**config.mk**
```make
export PLATFORM = asap7
export DESIGN_NAME = controle_multiciclo
export DESIGN_NICKNAME = d
export VERILOG_FILES = /design/src/rtl/controle_multiciclo.sv
export SDC_FILE = /design/constraint.sdc
export NUM_CORES = 1
export LEC_CHECK = 0
export BUFFER_PORTS_ARGS = -buffer_cell BUFx2_ASAP7_75t_R
export CAP_MARGIN = 10
export CORE_ASPECT_RATIO = 1.1
export CORE_MARGIN = 3
export CORE_UTILIZATION = 46
export CORNER = TC
export CTS_BUF_LIST = BUFx2_ASAP7_75t_R
export CTS_CLUSTER_DIAMETER = 15
export DETAILED_ROUTE_END_ITERATION = 8
export GPL_TIMING_DRIVEN = 1
export PLACE_DENSITY = 0.79
export SLEW_MARGIN = 10
export SYNTH_ARGS = -nofsm -noshare
export SYNTH_HDL_FRONTEND = slang
export SYNTH_SLANG_ARGS = --single-unit
```
**constraint.sdc**
```tcl
# times in ps, capacitances in fF
create_clock -name clock -period 490 [get_ports clock]
set_clock_uncertainty 15 [all_clocks]
set_input_delay 49 -clock clock [delete_from_list [all_inputs] [get_ports clock]]
set_output_delay 49 -clock clock [all_outputs]
set_load 0.5 [all_outputs]
```
**src/rtl/controle_multiciclo.sv**
```systemverilog
// controle_multiciclo: Moore multicycle control FSM for the MIPS-subset datapath.
// Define UC_EXCECAO_EN to enable the illegal-opcode exception path (EXC state).
module controle_multiciclo #(
  parameter int MEM_WAIT = 1
) (
  input  logic       clock,
  input  logic       reset,
  input  logic [5:0] OPcode,
  output logic [1:0] SrcPC,
  output logic       ULASrcA,
  output logic [1:0] ULASrcB,
  output logic [2:0] ULAOp,
  output logic       EscReg,
  output logic       RegDst,
  output logic       Mem2Reg,
  output logic       IREsc,
  output logic       IorD,
  output logic       WriteMem,
  output logic       StoreMem,
  output logic       PCWri,
  output logic       PCWriCond,
  output logic       Excecao,
  output logic       EPCWri,
  output logic [4:0] state_out
);

  localparam logic [4:0] ST_RESET     = 5'd0;
  localparam logic [4:0] ST_BUSCA     = 5'd1;
  localparam logic [4:0] ST_WAIT      = 5'd2;
  localparam logic [4:0] ST_WRITE     = 5'd3;
  localparam logic [4:0] ST_DECODE    = 5'd4;
  localparam logic [4:0] ST_EXEC_R    = 5'd5;
  localparam logic [4:0] ST_WB_R      = 5'd6;
  localparam logic [4:0] ST_ADDI_EXEC = 5'd7;
  localparam logic [4:0] ST_ADDI_WB   = 5'd8;
  localparam logic [4:0] ST_MEM_ADDR  = 5'd9;
  localparam logic [4:0] ST_LW_READ   = 5'd10;
  localparam logic [4:0] ST_LW_WAIT   = 5'd11;
  localparam logic [4:0] ST_LW_MDR    = 5'd12;
  localparam logic [4:0] ST_LW_WB     = 5'd13;
  localparam logic [4:0] ST_SW_WRITE  = 5'd14;
  localparam logic [4:0] ST_BEQ       = 5'd15;
  localparam logic [4:0] ST_JUMP      = 5'd16;
  localparam logic [4:0] ST_EXC       = 5'd17;

  localparam logic [5:0] OP_RTYPE = 6'h00;
  localparam logic [5:0] OP_J     = 6'h02;
  localparam logic [5:0] OP_BEQ   = 6'h04;
  localparam logic [5:0] OP_ADDI  = 6'h08;
  localparam logic [5:0] OP_LW    = 6'h23;
  localparam logic [5:0] OP_SW    = 6'h2B;

  localparam bit         HasWait     = (MEM_WAIT > 0);
  localparam int         WaitLastInt = (MEM_WAIT > 0) ? (MEM_WAIT - 1) : 0;
  localparam logic [3:0] WAIT_LAST   = 4'(WaitLastInt);

  logic [4:0] state_q, state_d;
  logic [3:0] waitCnt_q, waitCnt_d;
  logic [5:0] opLatch_q, opLatch_d;

  // Next-state logic; the wait counter is cleared whenever a wait state is entered.
  always_comb begin
    state_d   = state_q;
    waitCnt_d = waitCnt_q;
    opLatch_d = opLatch_q;
    case (state_q)
      ST_RESET: state_d = ST_BUSCA;
      ST_BUSCA: begin
        if (HasWait) begin
          state_d   = ST_WAIT;
          waitCnt_d = 4'd0;
        end else begin
          state_d = ST_WRITE;
        end
      end
      ST_WAIT: begin
        if (waitCnt_q == WAIT_LAST) state_d = ST_WRITE;
        else waitCnt_d = waitCnt_q + 4'd1;
      end
      ST_WRITE: state_d = ST_DECODE;
      ST_DECODE: begin
        opLatch_d = OPcode;
        case (OPcode)
          OP_RTYPE:     state_d = ST_EXEC_R;
          OP_ADDI:      state_d = ST_ADDI_EXEC;
          OP_LW, OP_SW: state_d = ST_MEM_ADDR;
          OP_BEQ:       state_d = ST_BEQ;
          OP_J:         state_d = ST_JUMP;
          default: begin
`ifdef UC_EXCECAO_EN
            state_d = ST_EXC;
`else
            state_d = ST_BUSCA;
`endif
          end
        endcase
      end
      ST_EXEC_R:    state_d = ST_WB_R;
      ST_WB_R:      state_d = ST_BUSCA;
      ST_ADDI_EXEC: state_d = ST_ADDI_WB;
      ST_ADDI_WB:   state_d = ST_BUSCA;
      ST_MEM_ADDR:  state_d = (opLatch_q == OP_LW) ? ST_LW_READ : ST_SW_WRITE;
      ST_LW_READ: begin
        if (HasWait) begin
          state_d   = ST_LW_WAIT;
          waitCnt_d = 4'd0;
        end else begin
          state_d = ST_LW_MDR;
        end
      end
      ST_LW_WAIT: begin
        if (waitCnt_q == WAIT_LAST) state_d = ST_LW_MDR;
        else waitCnt_d = waitCnt_q + 4'd1;
      end
      ST_LW_MDR:   state_d = ST_LW_WB;
      ST_LW_WB:    state_d = ST_BUSCA;
      ST_SW_WRITE: state_d = ST_BUSCA;
      ST_BEQ:      state_d = ST_BUSCA;
      ST_JUMP:     state_d = ST_BUSCA;
`ifdef UC_EXCECAO_EN
      ST_EXC:      state_d = ST_BUSCA;
`else
      ST_EXC:      state_d = ST_RESET;
`endif
      default:     state_d = ST_RESET;
    endcase
  end

  always_ff @(posedge clock) begin
    if (reset) begin
      state_q   <= ST_RESET;
      waitCnt_q <= 4'd0;
      opLatch_q <= 6'd0;
    end else begin
      state_q   <= state_d;
      waitCnt_q <= waitCnt_d;
      opLatch_q <= opLatch_d;
    end
  end

  // Moore output decode: everything defaults to 0, so RESET and unused codes are quiet.
  always_comb begin
    SrcPC     = 2'b00;
    ULASrcA   = 1'b0;
    ULASrcB   = 2'b00;
    ULAOp     = 3'b000;
    EscReg    = 1'b0;
    RegDst    = 1'b0;
    Mem2Reg   = 1'b0;
    IREsc     = 1'b0;
    IorD      = 1'b0;
    WriteMem  = 1'b0;
    StoreMem  = 1'b0;
    PCWri     = 1'b0;
    PCWriCond = 1'b0;
    Excecao   = 1'b0;
    EPCWri    = 1'b0;
    case (state_q)
      ST_BUSCA: begin
        ULASrcB = 2'b01;
        PCWri   = 1'b1;
      end
      ST_WAIT:   ULASrcB = 2'b01;
      ST_WRITE:  IREsc   = 1'b1;
      ST_DECODE: ULASrcB = 2'b11;
      ST_EXEC_R: begin
        ULASrcA = 1'b1;
        ULAOp   = 3'b010;
      end
      ST_WB_R: begin
        EscReg = 1'b1;
        RegDst = 1'b1;
      end
      ST_ADDI_EXEC, ST_MEM_ADDR: begin
        ULASrcA = 1'b1;
        ULASrcB = 2'b10;
      end
      ST_ADDI_WB: EscReg = 1'b1;
      ST_LW_READ, ST_LW_WAIT: IorD = 1'b1;
      ST_LW_MDR: begin
        IorD     = 1'b1;
        StoreMem = 1'b1;
      end
      ST_LW_WB: begin
        EscReg  = 1'b1;
        Mem2Reg = 1'b1;
      end
      ST_SW_WRITE: begin
        IorD     = 1'b1;
        WriteMem = 1'b1;
      end
      ST_BEQ: begin
        ULASrcA   = 1'b1;
        ULAOp     = 3'b001;
        SrcPC     = 2'b01;
        PCWriCond = 1'b1;
      end
      ST_JUMP: begin
        SrcPC = 2'b10;
        PCWri = 1'b1;
      end
`ifdef UC_EXCECAO_EN
      // EPC captures PC-4, i.e. the address of the offending instruction.
      ST_EXC: begin
        Excecao = 1'b1;
        EPCWri  = 1'b1;
        ULASrcB = 2'b01;
        ULAOp   = 3'b001;
        SrcPC   = 2'b11;
        PCWri   = 1'b1;
      end
`endif
      default: ;
    endcase
  end

  assign state_out = state_q;

endmodule

```
Word level (Yosys, flattened, before mapping) --
Index checks and enable logic that the tools add are counted.
Word-level totals: bits in registers 15, input port bits 8
Operators by class: add/subtract/negate cells 1, eq/ne operators 25, muxes and demuxes 20, reductions and logical operators 16
Operator list (number):
- $pmux W5 S11 | 1
- $eq A5 B4 Y1 const B | 8
- $pmux W5 S5 | 1
- $eq A5 B3 Y1 const B | 4
- $eq A6 B6 Y1 const B | 3
- $reduce_or A2 Y1 | 6
- $eq A5 B2 Y1 const B | 2
- $mux W1 | 10
- $mux W5 | 2
- $pmux W2 S2 | 2
- $pmux W4 S2 | 1
- $reduce_or A4 Y1 | 2
- $reduce_or A7 Y1 | 1
- $eq A6 B2 Y1 const B | 1
- $eq A6 B3 Y1 const B | 1
- $eq A6 B4 Y1 const B | 1
- $logic_not A6 Y1 | 1
- $ne A2 B2 Y1 const B | 3
- $pmux W2 S3 | 1
- $eq A5 B1 Y1 const B | 1
- $eq A5 B5 Y1 const B | 1
- $logic_not A5 Y1 | 1
- $add A4 B1 Y4 const B | 1
- $logic_not A4 Y1 | 1
- other kinds (5) | 6

Logic depth before layout (Yosys ltp) --
Gate-level depths: netlist of run 1.
word-level depth 4, depth in mapped cells 7, gate-level depth less buffers 5

Least setup slack after synthesis of run 1 --
No wires, ideal clock.
path kind flip-flop to flip-flop, start point register state_q[0], in the netlist state_out[0], end point register waitCnt_q[3], library setup time 14.8 ps, data arrival time 261.7 ps, slack 198.5 ps, stages on the path, launching flop included 8, path buffers 2, cells stage by stage DFFHQNx1 > BUFx6f > XOR2x2 > OR5x1 > BUFx3 > OR4x1 > XOR2x2 > AND2x4
On the way: cells in the longest elaborated chain, start to end 4, elaborated cells between the ends (all ways) 10
Ends and longest elaborated chain:
- from (decl) | RTL line 57 | logic [4:0] state_q, state_d;
- from (signal assigned) | RTL line 135 | state_q <= state_d;
- $eq A5 B4 Y1 (tied with other cells) | RTL line 66 | case (state_q)
- $reduce_or A2 Y1 (no line)
- $ne A2 B2 Y1 (no line) / $reduce_bool A2 Y1 (equally long branches)
- $reduce_and A2 Y1 (no line)
- to (signal assigned) | RTL line 136 | waitCnt_q <= waitCnt_d;
- to (decl) | RTL line 58 | logic [3:0] waitCnt_q, waitCnt_d;
Several ways; a longest one is shown, not always the timed one. A chain may end at the register's enable or synchronous reset.

Final worst setup path of run 1 --
start point register state_q[1], in the netlist state_out[1], end point register state_q[1], in the netlist state_out[1]
On the way: cells in the longest elaborated chain, start to end 3, elaborated cells between the ends (all ways) 22
Ends and longest elaborated chain (RTL line):
- $eq A5 B4 Y1 (tied with other cells) | 66
- $reduce_or A7 Y1 (no line) / $ne A2 B2 Y1 (equally long branches)
- $pmux W5 S11 / $reduce_and A2 Y1 (equally long branches)
Several ways; a longest one is shown, not always the timed one.

==> results.md, run 1 <==
- CP Launch Type: register
- Vias after detailed routing: approximately 1400
- Compound-Gate Fraction of Synth Area: 0.201
- Grt M2 use: 0.0665
- Worst slew pin tran: 133 ps
- Largest net degree at the start of global routing: 20
- Post-synth top area cell: DFFHQNx1
- Xor and xnor fraction of the mapped netlist area: 0.0480
- Power Total: 0.000102 W
- Global-route wire length before repair: 579 microns
- Final setup fails: 0
- Async S/R FF share, synth: 0
- Crit share post-route: 0.731
- Setup TNS: 0 ps
- Hold Vio Cnt, Final: 0
- Die area: 145 sq um
- Worst hold path class: in -> reg
- Share of the synthesized area in the top cell type: 0.262
- Synth top area cells: DFFHQNx1 26%, AND3x1 9.4%, OA211x2 7.7%
- FF+latch count, synth: 15
- Gr usage total: 0.0309
- Sequential area share after synthesis: 0.262
- Vias/cell: 6.48
- P_leak: 18.3 nW
- Synth warn: 1
- Unrepaired setup endpoints after global routing: no
- Cell Count, Final, Fillers Out: between 200 and 250
- 1st-iter DRT viols: 41
- M4 Usage GRT: 0.0290
- Antenna diodes: 0
- Drt wl/cell: 1.83 microns
- CP Max Fanout: 17
- Final RePlAce weighted congestion: 0.474
- Worst Setup End Kind: register
- Cell Pwr Density: 5350 mW/mm^2
- Hold_ws: approximately 4.2 ps
- Most common cell in the netlist: AND3x1
- Clk sinks: 15
- Port bufs: 28
- Post-Route Utilization: 0.568
- DRC: 0
- Grt M3 use: 0.0505
- TritonRoute pass-1 iters: 2
- Final nets: 174
- Max-Cap Viols: 0
- Most used DFF post-synth: DFFHQNx1
- Initial Util: 0.496
- Synthesized cell area: 16.7 sq um
- CP Data Arrival Time: between 300 and 400 ps
- CTS buffer count: 3
- # fillers: about 180
- Top-Level Pins: 32
- Core Box Area: approximately 34 sq um
- Post-CTS Resized: 0
- Slew headroom: 0.584
- Synth Area per Inst: 0.114 sq um
- Antenna Nets Post-Route: 0
- Adder-Cell Fraction of Synth Area: 0
- Die height: roughly 12 microns
- Max VDD drop: 2890 uV
- Area Overhead vs Synth: 14.5%
- Routed WL: 383 microns
- Clock root cell: BUFx2
- Row cnt: 22
- Placed instance count: 205
- Worst skew pair latency: 43 ps
- CTS tree: done
- Vias in the first global route: 1208
- Crit path time final: 358 ps
- Slew Viols, Final: 0
- Cells after Synth: 147
- Simple-Gate Fraction of Synth Area: 0.372
- Clock transition at path regs: ~27 ps
- Die W: between 10 and 15 microns
- Status: complete, no violations
- Crit Path Class: reg -> reg
- Clock Path Buffers: 2
- Count of cell types in the netlist: 26
- Post-synth top cells: 18 x AND3x1, 15 x DFFHQNx1, 12 x BUFx2
- Worst path required time: 510 ps
- Global route overflow: 0
- Grt peak-use layer: M2
- Share of post-route cells with drive strength above 1: 0.430
- H-tree lvl count: 1
- Fmax: between 2000 and 3000 MHz
- Post-CTS Setup Inserts: 0
- Cts-stage hold buffer count: 0
- Final HPWL DP: 313 microns
- Largest family of logic cells by synthesized area: simple AND/OR/NAND/NOR gates
## kinds of logic (layout without fill, tap and decap cells)
group                     after synthesis  count (layout)
and+or+nand+nor                        67              67
AOI/OAI and AO/OA                      30              30
buffers and inverters                  29              45
DFF                                    15              15
xor gates and xnor gates                5               5
other                                   1               3
## layer usage
metal  wire length [microns]  part of all wire  vias up
M1                         -                 -      548
M2                       148              0.39      709
M3                       156              0.41       87
M4                        73              0.19       10
M5                         5             0.013        0
M6                         0                 0        0
M7                         0                 0        -
## power by group
| part | switching [W] | leakage, nW | internal, W | total, W |
|---|---|---|---|---|
| clock | 0.0000110 | 0.273 | 0.00000830 | 0.0000193 |
| combinational | 0.0000155 | 14.7 | 0.0000201 | 0.0000356 |
| sequential | 0.00000751 | 3.30 | 0.0000399 | 0.0000474 |
| total | 0.0000340 | 18.3 | 0.0000683 | 0.000102 |
## flip-flops by register name, summed over array words and instances, names as in the netlist
name and cells:
state_out 5, waitCnt_q 4, opLatch_q 6
## worst max-delay path, cell delays in order, from the launching register on
cell      delay, ps
DFFHQNx1        109
INVx2            39
OR5x1            95
OR3x1            44
OA211x2          33
NOR2x1           10
## worst paths after layout
| path | cells after the start | slack (ps) | to | startpoint |
|---|---|---|---|---|
| setup / recovery | 5 | 132 | state_out[1]$_SDFFE_PP0P_ | state_out[1]$_SDFFE_PP0P_ |
| hold reg to reg | 2 | 58 | waitCnt_q[1]$_SDFFE_PP0P_ | waitCnt_q[1]$_SDFFE_PP0P_ |
| setup reg to reg | 5 | 132 | state_out[1]$_SDFFE_PP0P_ | state_out[1]$_SDFFE_PP0P_ |
| hold / removal | 2 | 4 | state_out[1]$_SDFFE_PP0P_ | reset |
## placed cells by master, fill, tap and decap left out, drive strengths merged, types with 3 or more instances in the layout
cell and instances:
AND2 10, AND3 18, AND4 6, AO21 7, BUF 32, DFFHQN 15, INV 13, NAND2 8
NOR2 8, OA21 7, OA211 11, OR3 6, OR4 6, OR5 4, TIELO 3, XOR2 5
## per-stage QoR
step	setup WS (ps)	instance area [sq um]
floorplan	198	16.8
global placement	139	18.8
detailed placement	133	18.8
CTS	135	19.1
global route	121	19.1
finish	132	19.1
## final cells by class
| type | count | area (sq um) | area share |
|---|---|---|---|
| tie | 3 | 0.131 | 0.00686 |
| timing repair buffer | 28 | 2.04 | 0.107 |
| inverter | 13 | 0.627 | 0.0328 |
| sequential | 15 | 4.37 | 0.229 |
| tap | 44 | 1.28 | 0.0671 |
| clock buffer | 4 | 0.292 | 0.0153 |
| multi-input combinational | 102 | 10.4 | 0.542 |
Power figures use the tool's default switching activity.
==> inputs of run 2 (changes only) <==
PLACE_DENSITY = 0.82   (was 0.79)
clock period = 291 ps   (was 490 ps; I/O delays follow)
==> results.md, run 2 (synthesis results as in run 1) <==
- Top-Level Pins: 32
- Hold endpoint: state_out[1]$_SDFFE_PP0P_
- Area after DPL: 20.2 sq um
- Max reg flops: 6
- Switch share: 0.323
- Slew headroom: 0.823
- Crit Path Class: reg -> out
- # fillers: 178
- Global route overflow: 0
- CP Data Arrival Time: roughly 240 ps
- Worst skew pair latency: approximately 43 ps
- Worst slew pin tran: 56.5 ps
- Startpoint of the worst hold path: reset
- Gr usage total: 0.0351
- Final RePlAce weighted congestion: 0.493
- Antenna diodes: 0
- H-tree lvl count: 1
- P_leak: 23.4 nW
- Die W: around 12 microns
- Hold Vio Cnt, Final: 0
- Die height: 12.3 microns
- Routed WL: 435 microns
- Final nets: 199
- Status: complete, no violations
- Commonest non-fill, non-tap cell in the layout: BUFx2
- Final HPWL DP: around 350 microns
- DRC: 0
- Die area: between 100 and 150 sq um
- Initial Util: 0.496
- Reg2reg end: waitCnt_q[3]$_SDFFE_PP0P_
- CP Max Fanout: 7
- Clk sinks: 15
- CTS tree: done
- CTS buffer count: 3
- 1st-iter DRT viols: 42
- TritonRoute pass-1 iters: 2
- Fmax: ~3500 MHz
- Share of post-route cells with drive strength above 1: 0.516
- Area Overhead vs Synth: 30.0%
- Antenna Nets Post-Route: 0
- Max-Cap Viols: 0
- Worst Setup End Kind: output pin
- Part of the power in registers: 0.362
- FF-to-FF Start: state_out[0]$_SDFFE_PP0P_
- Slew Viols, Final: 0
- Unrepaired setup endpoints after global routing: yes
- Crit path time final: ~290 ps
- Crit share post-route: 0.993
- Worst path required time: 247 ps
- Register-to-register setup slack: approximately 4.3 ps
- Clk pwr share: 0.169
- Port bufs: 28
- Psw: approximately 0.000063 W
- Clock root cell: BUFx2
- Power share of the combinational group: 0.469
- Post-route cell area: between 20 and 25 sq um
- Drt wl/cell: 1.86 microns
- Vias after detailed routing: 1518
- Post-Route Utilization: 0.644
- Vias in the first global route: approximately 1400
- Vias/cell: 6.49
- Internal power: 0.000133 W
- Max VDD drop: just under 5000 uV
- Clock Path Buffers: 2
- Core Box Area: 33.7 sq um
- Most frequent cells in the layout: 32 x BUFx2, 19 x BUFx3, 18 x AND3x1, 14 x DFFHQNx1, 11 x OA211x2
- Reg with most FFs: opLatch_q
- Worst hold path class: in -> reg
- Final setup fails: 0
- Worst Hold Path Cells: 3
- Cell Pwr Density: approximately 9000 mW/mm^2
- Clock transition at path regs: 27 ps
- CP Launch Type: register
- Largest net degree at the start of global routing: 19
- R2R depth: 6
- Global-route wire length before repair: 658 microns
- Row cnt: 22
==> run 2: timing repair <==
item | CTS | global route
setup endpoints to repair | 9 | 6
cloned | 0 | 1
gates resized for setup | 7 | 6
setup buffers | 3 | 5
pin swaps | 0 | 6
hold endpoints to repair | 2 | 0
hold buffers | 1 | 0
==> run 2: how the worst max path moves through the flow <==
| stage | cells past startpoint | startpoint | endpoint |
|---|---|---|---|
| after floorplan | 7 | state_out[0]$_SDFFE_PP0P_ | waitCnt_q[3]$_SDFFE_PP0P_ |
| after global placement | 6 | state_out[0]$_SDFFE_PP0P_ | opLatch_q[4]$_SDFFE_PP0P_ |
| after detailed placement | 6 | state_out[0]$_SDFFE_PP0P_ | opLatch_q[4]$_SDFFE_PP0P_ |
| after CTS | 6 | state_out[0]$_SDFFE_PP0P_ | EscReg |
| after global routing | 5 | state_out[1]$_SDFFE_PP0P_ | ULASrcB[0] |
| final | 5 | state_out[1]$_SDFFE_PP0P_ | ULASrcB[0] |
==> run 2: power groups by stage <==
stage	combinational, W	sequential (W)	clock (W)
2_1_floorplan	0.0000619	0.0000713	0
3_3_place_gp	0.0000761	0.0000734	0
3_5_place_dp	0.0000771	0.0000735	0
4_1_cts	0.0000821	0.0000707	0.0000335
5_1_grt	0.0000963	0.0000712	0.0000351
6_report	0.0000921	0.0000710	0.0000331
==> run 2: layout make-up <==
type	count	area (sq um)	area share
tap	44	1.28	0.0591
inverter	13	0.627	0.0289
tie	3	0.131	0.00605
sequential	15	4.39	0.202
clock buffer	4	0.292	0.0134
multi-input combinational	102	10.4	0.481
timing repair buffer	53	4.55	0.210
==> run 2: metal layers <==
layer / up-vias / routed length [microns] / global-route usage
M3: 120 / 191 / 0.0626
M6: 0 / 0 / 0
M7: - / 0 / 0
M2: 792 / 165 / 0.0780
M1: 598 / - / -
M5: 0 / 6 / 0.00666
M4: 8 / 73 / 0.0240
==> run 2: worst max-delay path, cell delays in order, from the launching register on <==
cell,delay [ps]
DFFHQNx1,74
BUFx6f,32
XOR2x2,35
AO21x1,18
AND3x1,24
BUFx3,17
==> run 2: stage by stage <==
stage	hold WS (ps)	setup TNS (ps)	power (W)	cells	worst slack, ps
2_1_floorplan	11.3	0	0.000133	149	0.108
5_1_grt	0.877	-11.0	0.000203	234	-5.08
3_3_place_gp	36.4	0	0.000149	220	19.7
3_5_place_dp	36.6	0	0.000151	220	16.1
4_1_cts	0.776	0	0.000186	228	0.794
6_report	1.15	0	0.000196	234	1.99
==> inputs of run 3 (changes only) <==
CELL_PAD_IN_SITES_DETAIL_PLACEMENT = 1   (was unset)
CELL_PAD_IN_SITES_GLOBAL_PLACEMENT = 1   (was unset)
CORE_UTILIZATION = 38   (was 46)
CTS_CLUSTER_DIAMETER = 20   (was 15)
PLACE_DENSITY = 0.87   (was 0.82)
==> results.md, run 3 (synthesis results as in run 1) <==
- Final nets: 196
- Area Overhead vs Synth: 28.4%
- Largest net degree at the start of global routing: 19
- Worst slack at placement: 11.1 ps
- Setup TNS: -5.35 ps
- CP max stage delay: 68 ps
- Max reg flops: 6
- Drt wl/cell: 2.04 microns
- Power Total: 0.000193 W
- Most frequent cells in the layout: 31 x BUFx2, 18 x AND3x1, 18 x BUFx3, 15 x DFFHQNx1, 11 x OA211x2
- Crit share post-route: 1.01
- Top Family by Delay on Critical Path: flip-flops
- Die height: ~13 microns
- Vias after detailed routing: 1483
- CP Launch Type: register
- Worst path required time: about 250 ps
- # fillers: 330
- Antenna diodes: 0
- 1st-iter DRT viols: 35
- CTS buffer count: 3
- Final HPWL DP: about 370 microns
- Status: finished, violations left
- Slew headroom: 0.836
- CP Data Arrival Time: 250 ps
- Core Box Area: 40.6 sq um
- Worst Setup End Kind: output pin
- Initial Util: 0.411
- Max-Cap Viols: 0
- PnR worst setup slack: -2.99 ps
- Die area: 160 sq um
- Commonest non-fill, non-tap cell in the layout: BUFx2
- Reg with most FFs: opLatch_q
- Antenna Nets Post-Route: 0
- Vias in the first global route: 1384
- Crit path time final: around 300 ps
- Routed WL: 479 microns
- Row cnt: 24
- Gr usage total: 0.0345
- CP cell instances: BUFx3 -> NOR2x2 -> AND3x1 -> OA31x2 -> BUFx2
- Die W: 12.3 microns
- Hold_ws: 1.62 ps
- H-tree lvl count: 1
- Share of post-route cells with drive strength above 1: 0.503
- Cell Pwr Density: 8980 mW/mm^2
- TritonRoute pass-1 iters: 3
- Clock Path Buffers: 2
- Max VDD drop: 1820 uV
- P_leak: 22.5 nW
- DRC: 0
- Fmax: around 3400 MHz
- Worst hold path class: in -> reg
- Worst slew pin tran: 52.5 ps
- Final RePlAce weighted congestion: approximately 0.49
- Clock root cell: BUFx2
- Slew Viols, Final: 0
- CTS tree: done
- Global-route wire length before repair: 710 microns
- Crit Path Class: reg -> out
- Global route overflow: 0
- Bufs and invs on worst path: 2
- Hold Vio Cnt, Final: 0
- Clock transition at path regs: 29 ps
- Vias/cell: between 6 and 7
- Top-Level Pins: 32
- Worst skew pair latency: 44 ps
- CP Max Fanout: 9
- Area after DPL: 20.1 sq um
- Failing checks: negative setup slack
- Slowest library cell on the worst path: DFFHQNx1
- Clk sinks: 15
- Unrepaired setup endpoints after global routing: yes
- Final setup fails: 2
- Post-route cell area: 21.4 sq um
- Port bufs: 28
==> run 3: power by group <==
group	leakage, nW	switching [W]	internal, W	total [W]
Combinational	18.9	0.0000414	0.0000484	0.0000898
Clock	0.256	0.0000207	0.0000115	0.0000322
Sequential	3.30	0.00000348	0.0000670	0.0000705
Total	22.5	0.0000655	0.000127	0.000193
==> run 3: repair_timing <==
action / CTS / global route
setup buffers: 3 / 3
endpoints found under the setup margin: 10 / 8
hold buffers: 1 / 1
gates cloned: 0 / 1
endpoints found under the hold margin: 2 / 1
pin swaps: 3 / 10
resized for setup: 7 / 3
==> run 3: worst paths after layout <==
| path | from | endpoint | slack, ps | cells past startpoint |
|---|---|---|---|---|
| worst min-delay path | reset | state_out[1]$_SDFFE_PP0P_ | 2 | 3 |
| worst max-delay path | state_out[3]$_SDFFE_PP0P_ | EscReg | -3 | 5 |
| worst max register to register | state_out[0]$_SDFFE_PP0P_ | waitCnt_q[3]$_SDFFE_PP0P_ | 4 | 6 |
| worst min register to register | opLatch_q[4]$_SDFFE_PP0P_ | opLatch_q[4]$_SDFFE_PP0P_ | 61 | 2 |
==> run 3: stage by stage <==
| step | cells | util |
|---|---|---|
| 3_5_place_dp | 222 | 0.495 |
| 4_1_cts | 230 | 0.516 |
| 3_3_place_gp | 222 | 0.495 |
| 5_1_grt | 235 | 0.528 |
| 2_1_floorplan | 149 | - |
| 6_report | 235 | 0.528 |
==> run 3: per-layer routing <==
layer  vias to the layer above  wire length [microns]  GRT usage
M6                           0                      0          0
M5                           0                     12    0.00816
M4                          11                     64     0.0245
M3                          65                    207     0.0596
M2                         815                    195     0.0768
M1                         592                      -          -
M7                           -                      0          0
==> run 3: worst reg2reg max path, delay by kind of cell (launching register included) <==
kind	cells	stage delay (ps)
simple gates	3	113
xor+xnor	2	62
flops	1	62
buf+inv	1	25
==> run 3: final cells by class <==
| cell class | count | area, sq um | area share |
|---|---|---|---|
| well taps | 48 | 1.40 | 0.0653 |
| clock inverters | 1 | 0.0583 | 0.00272 |
| tie cells | 3 | 0.131 | 0.00612 |
| inverters | 13 | 0.627 | 0.0293 |
| flip-flops and latches | 15 | 4.37 | 0.204 |
| multi-input cells | 102 | 10.5 | 0.489 |
| clock buffers | 3 | 0.219 | 0.0102 |
| repair buffers | 50 | 4.14 | 0.193 |
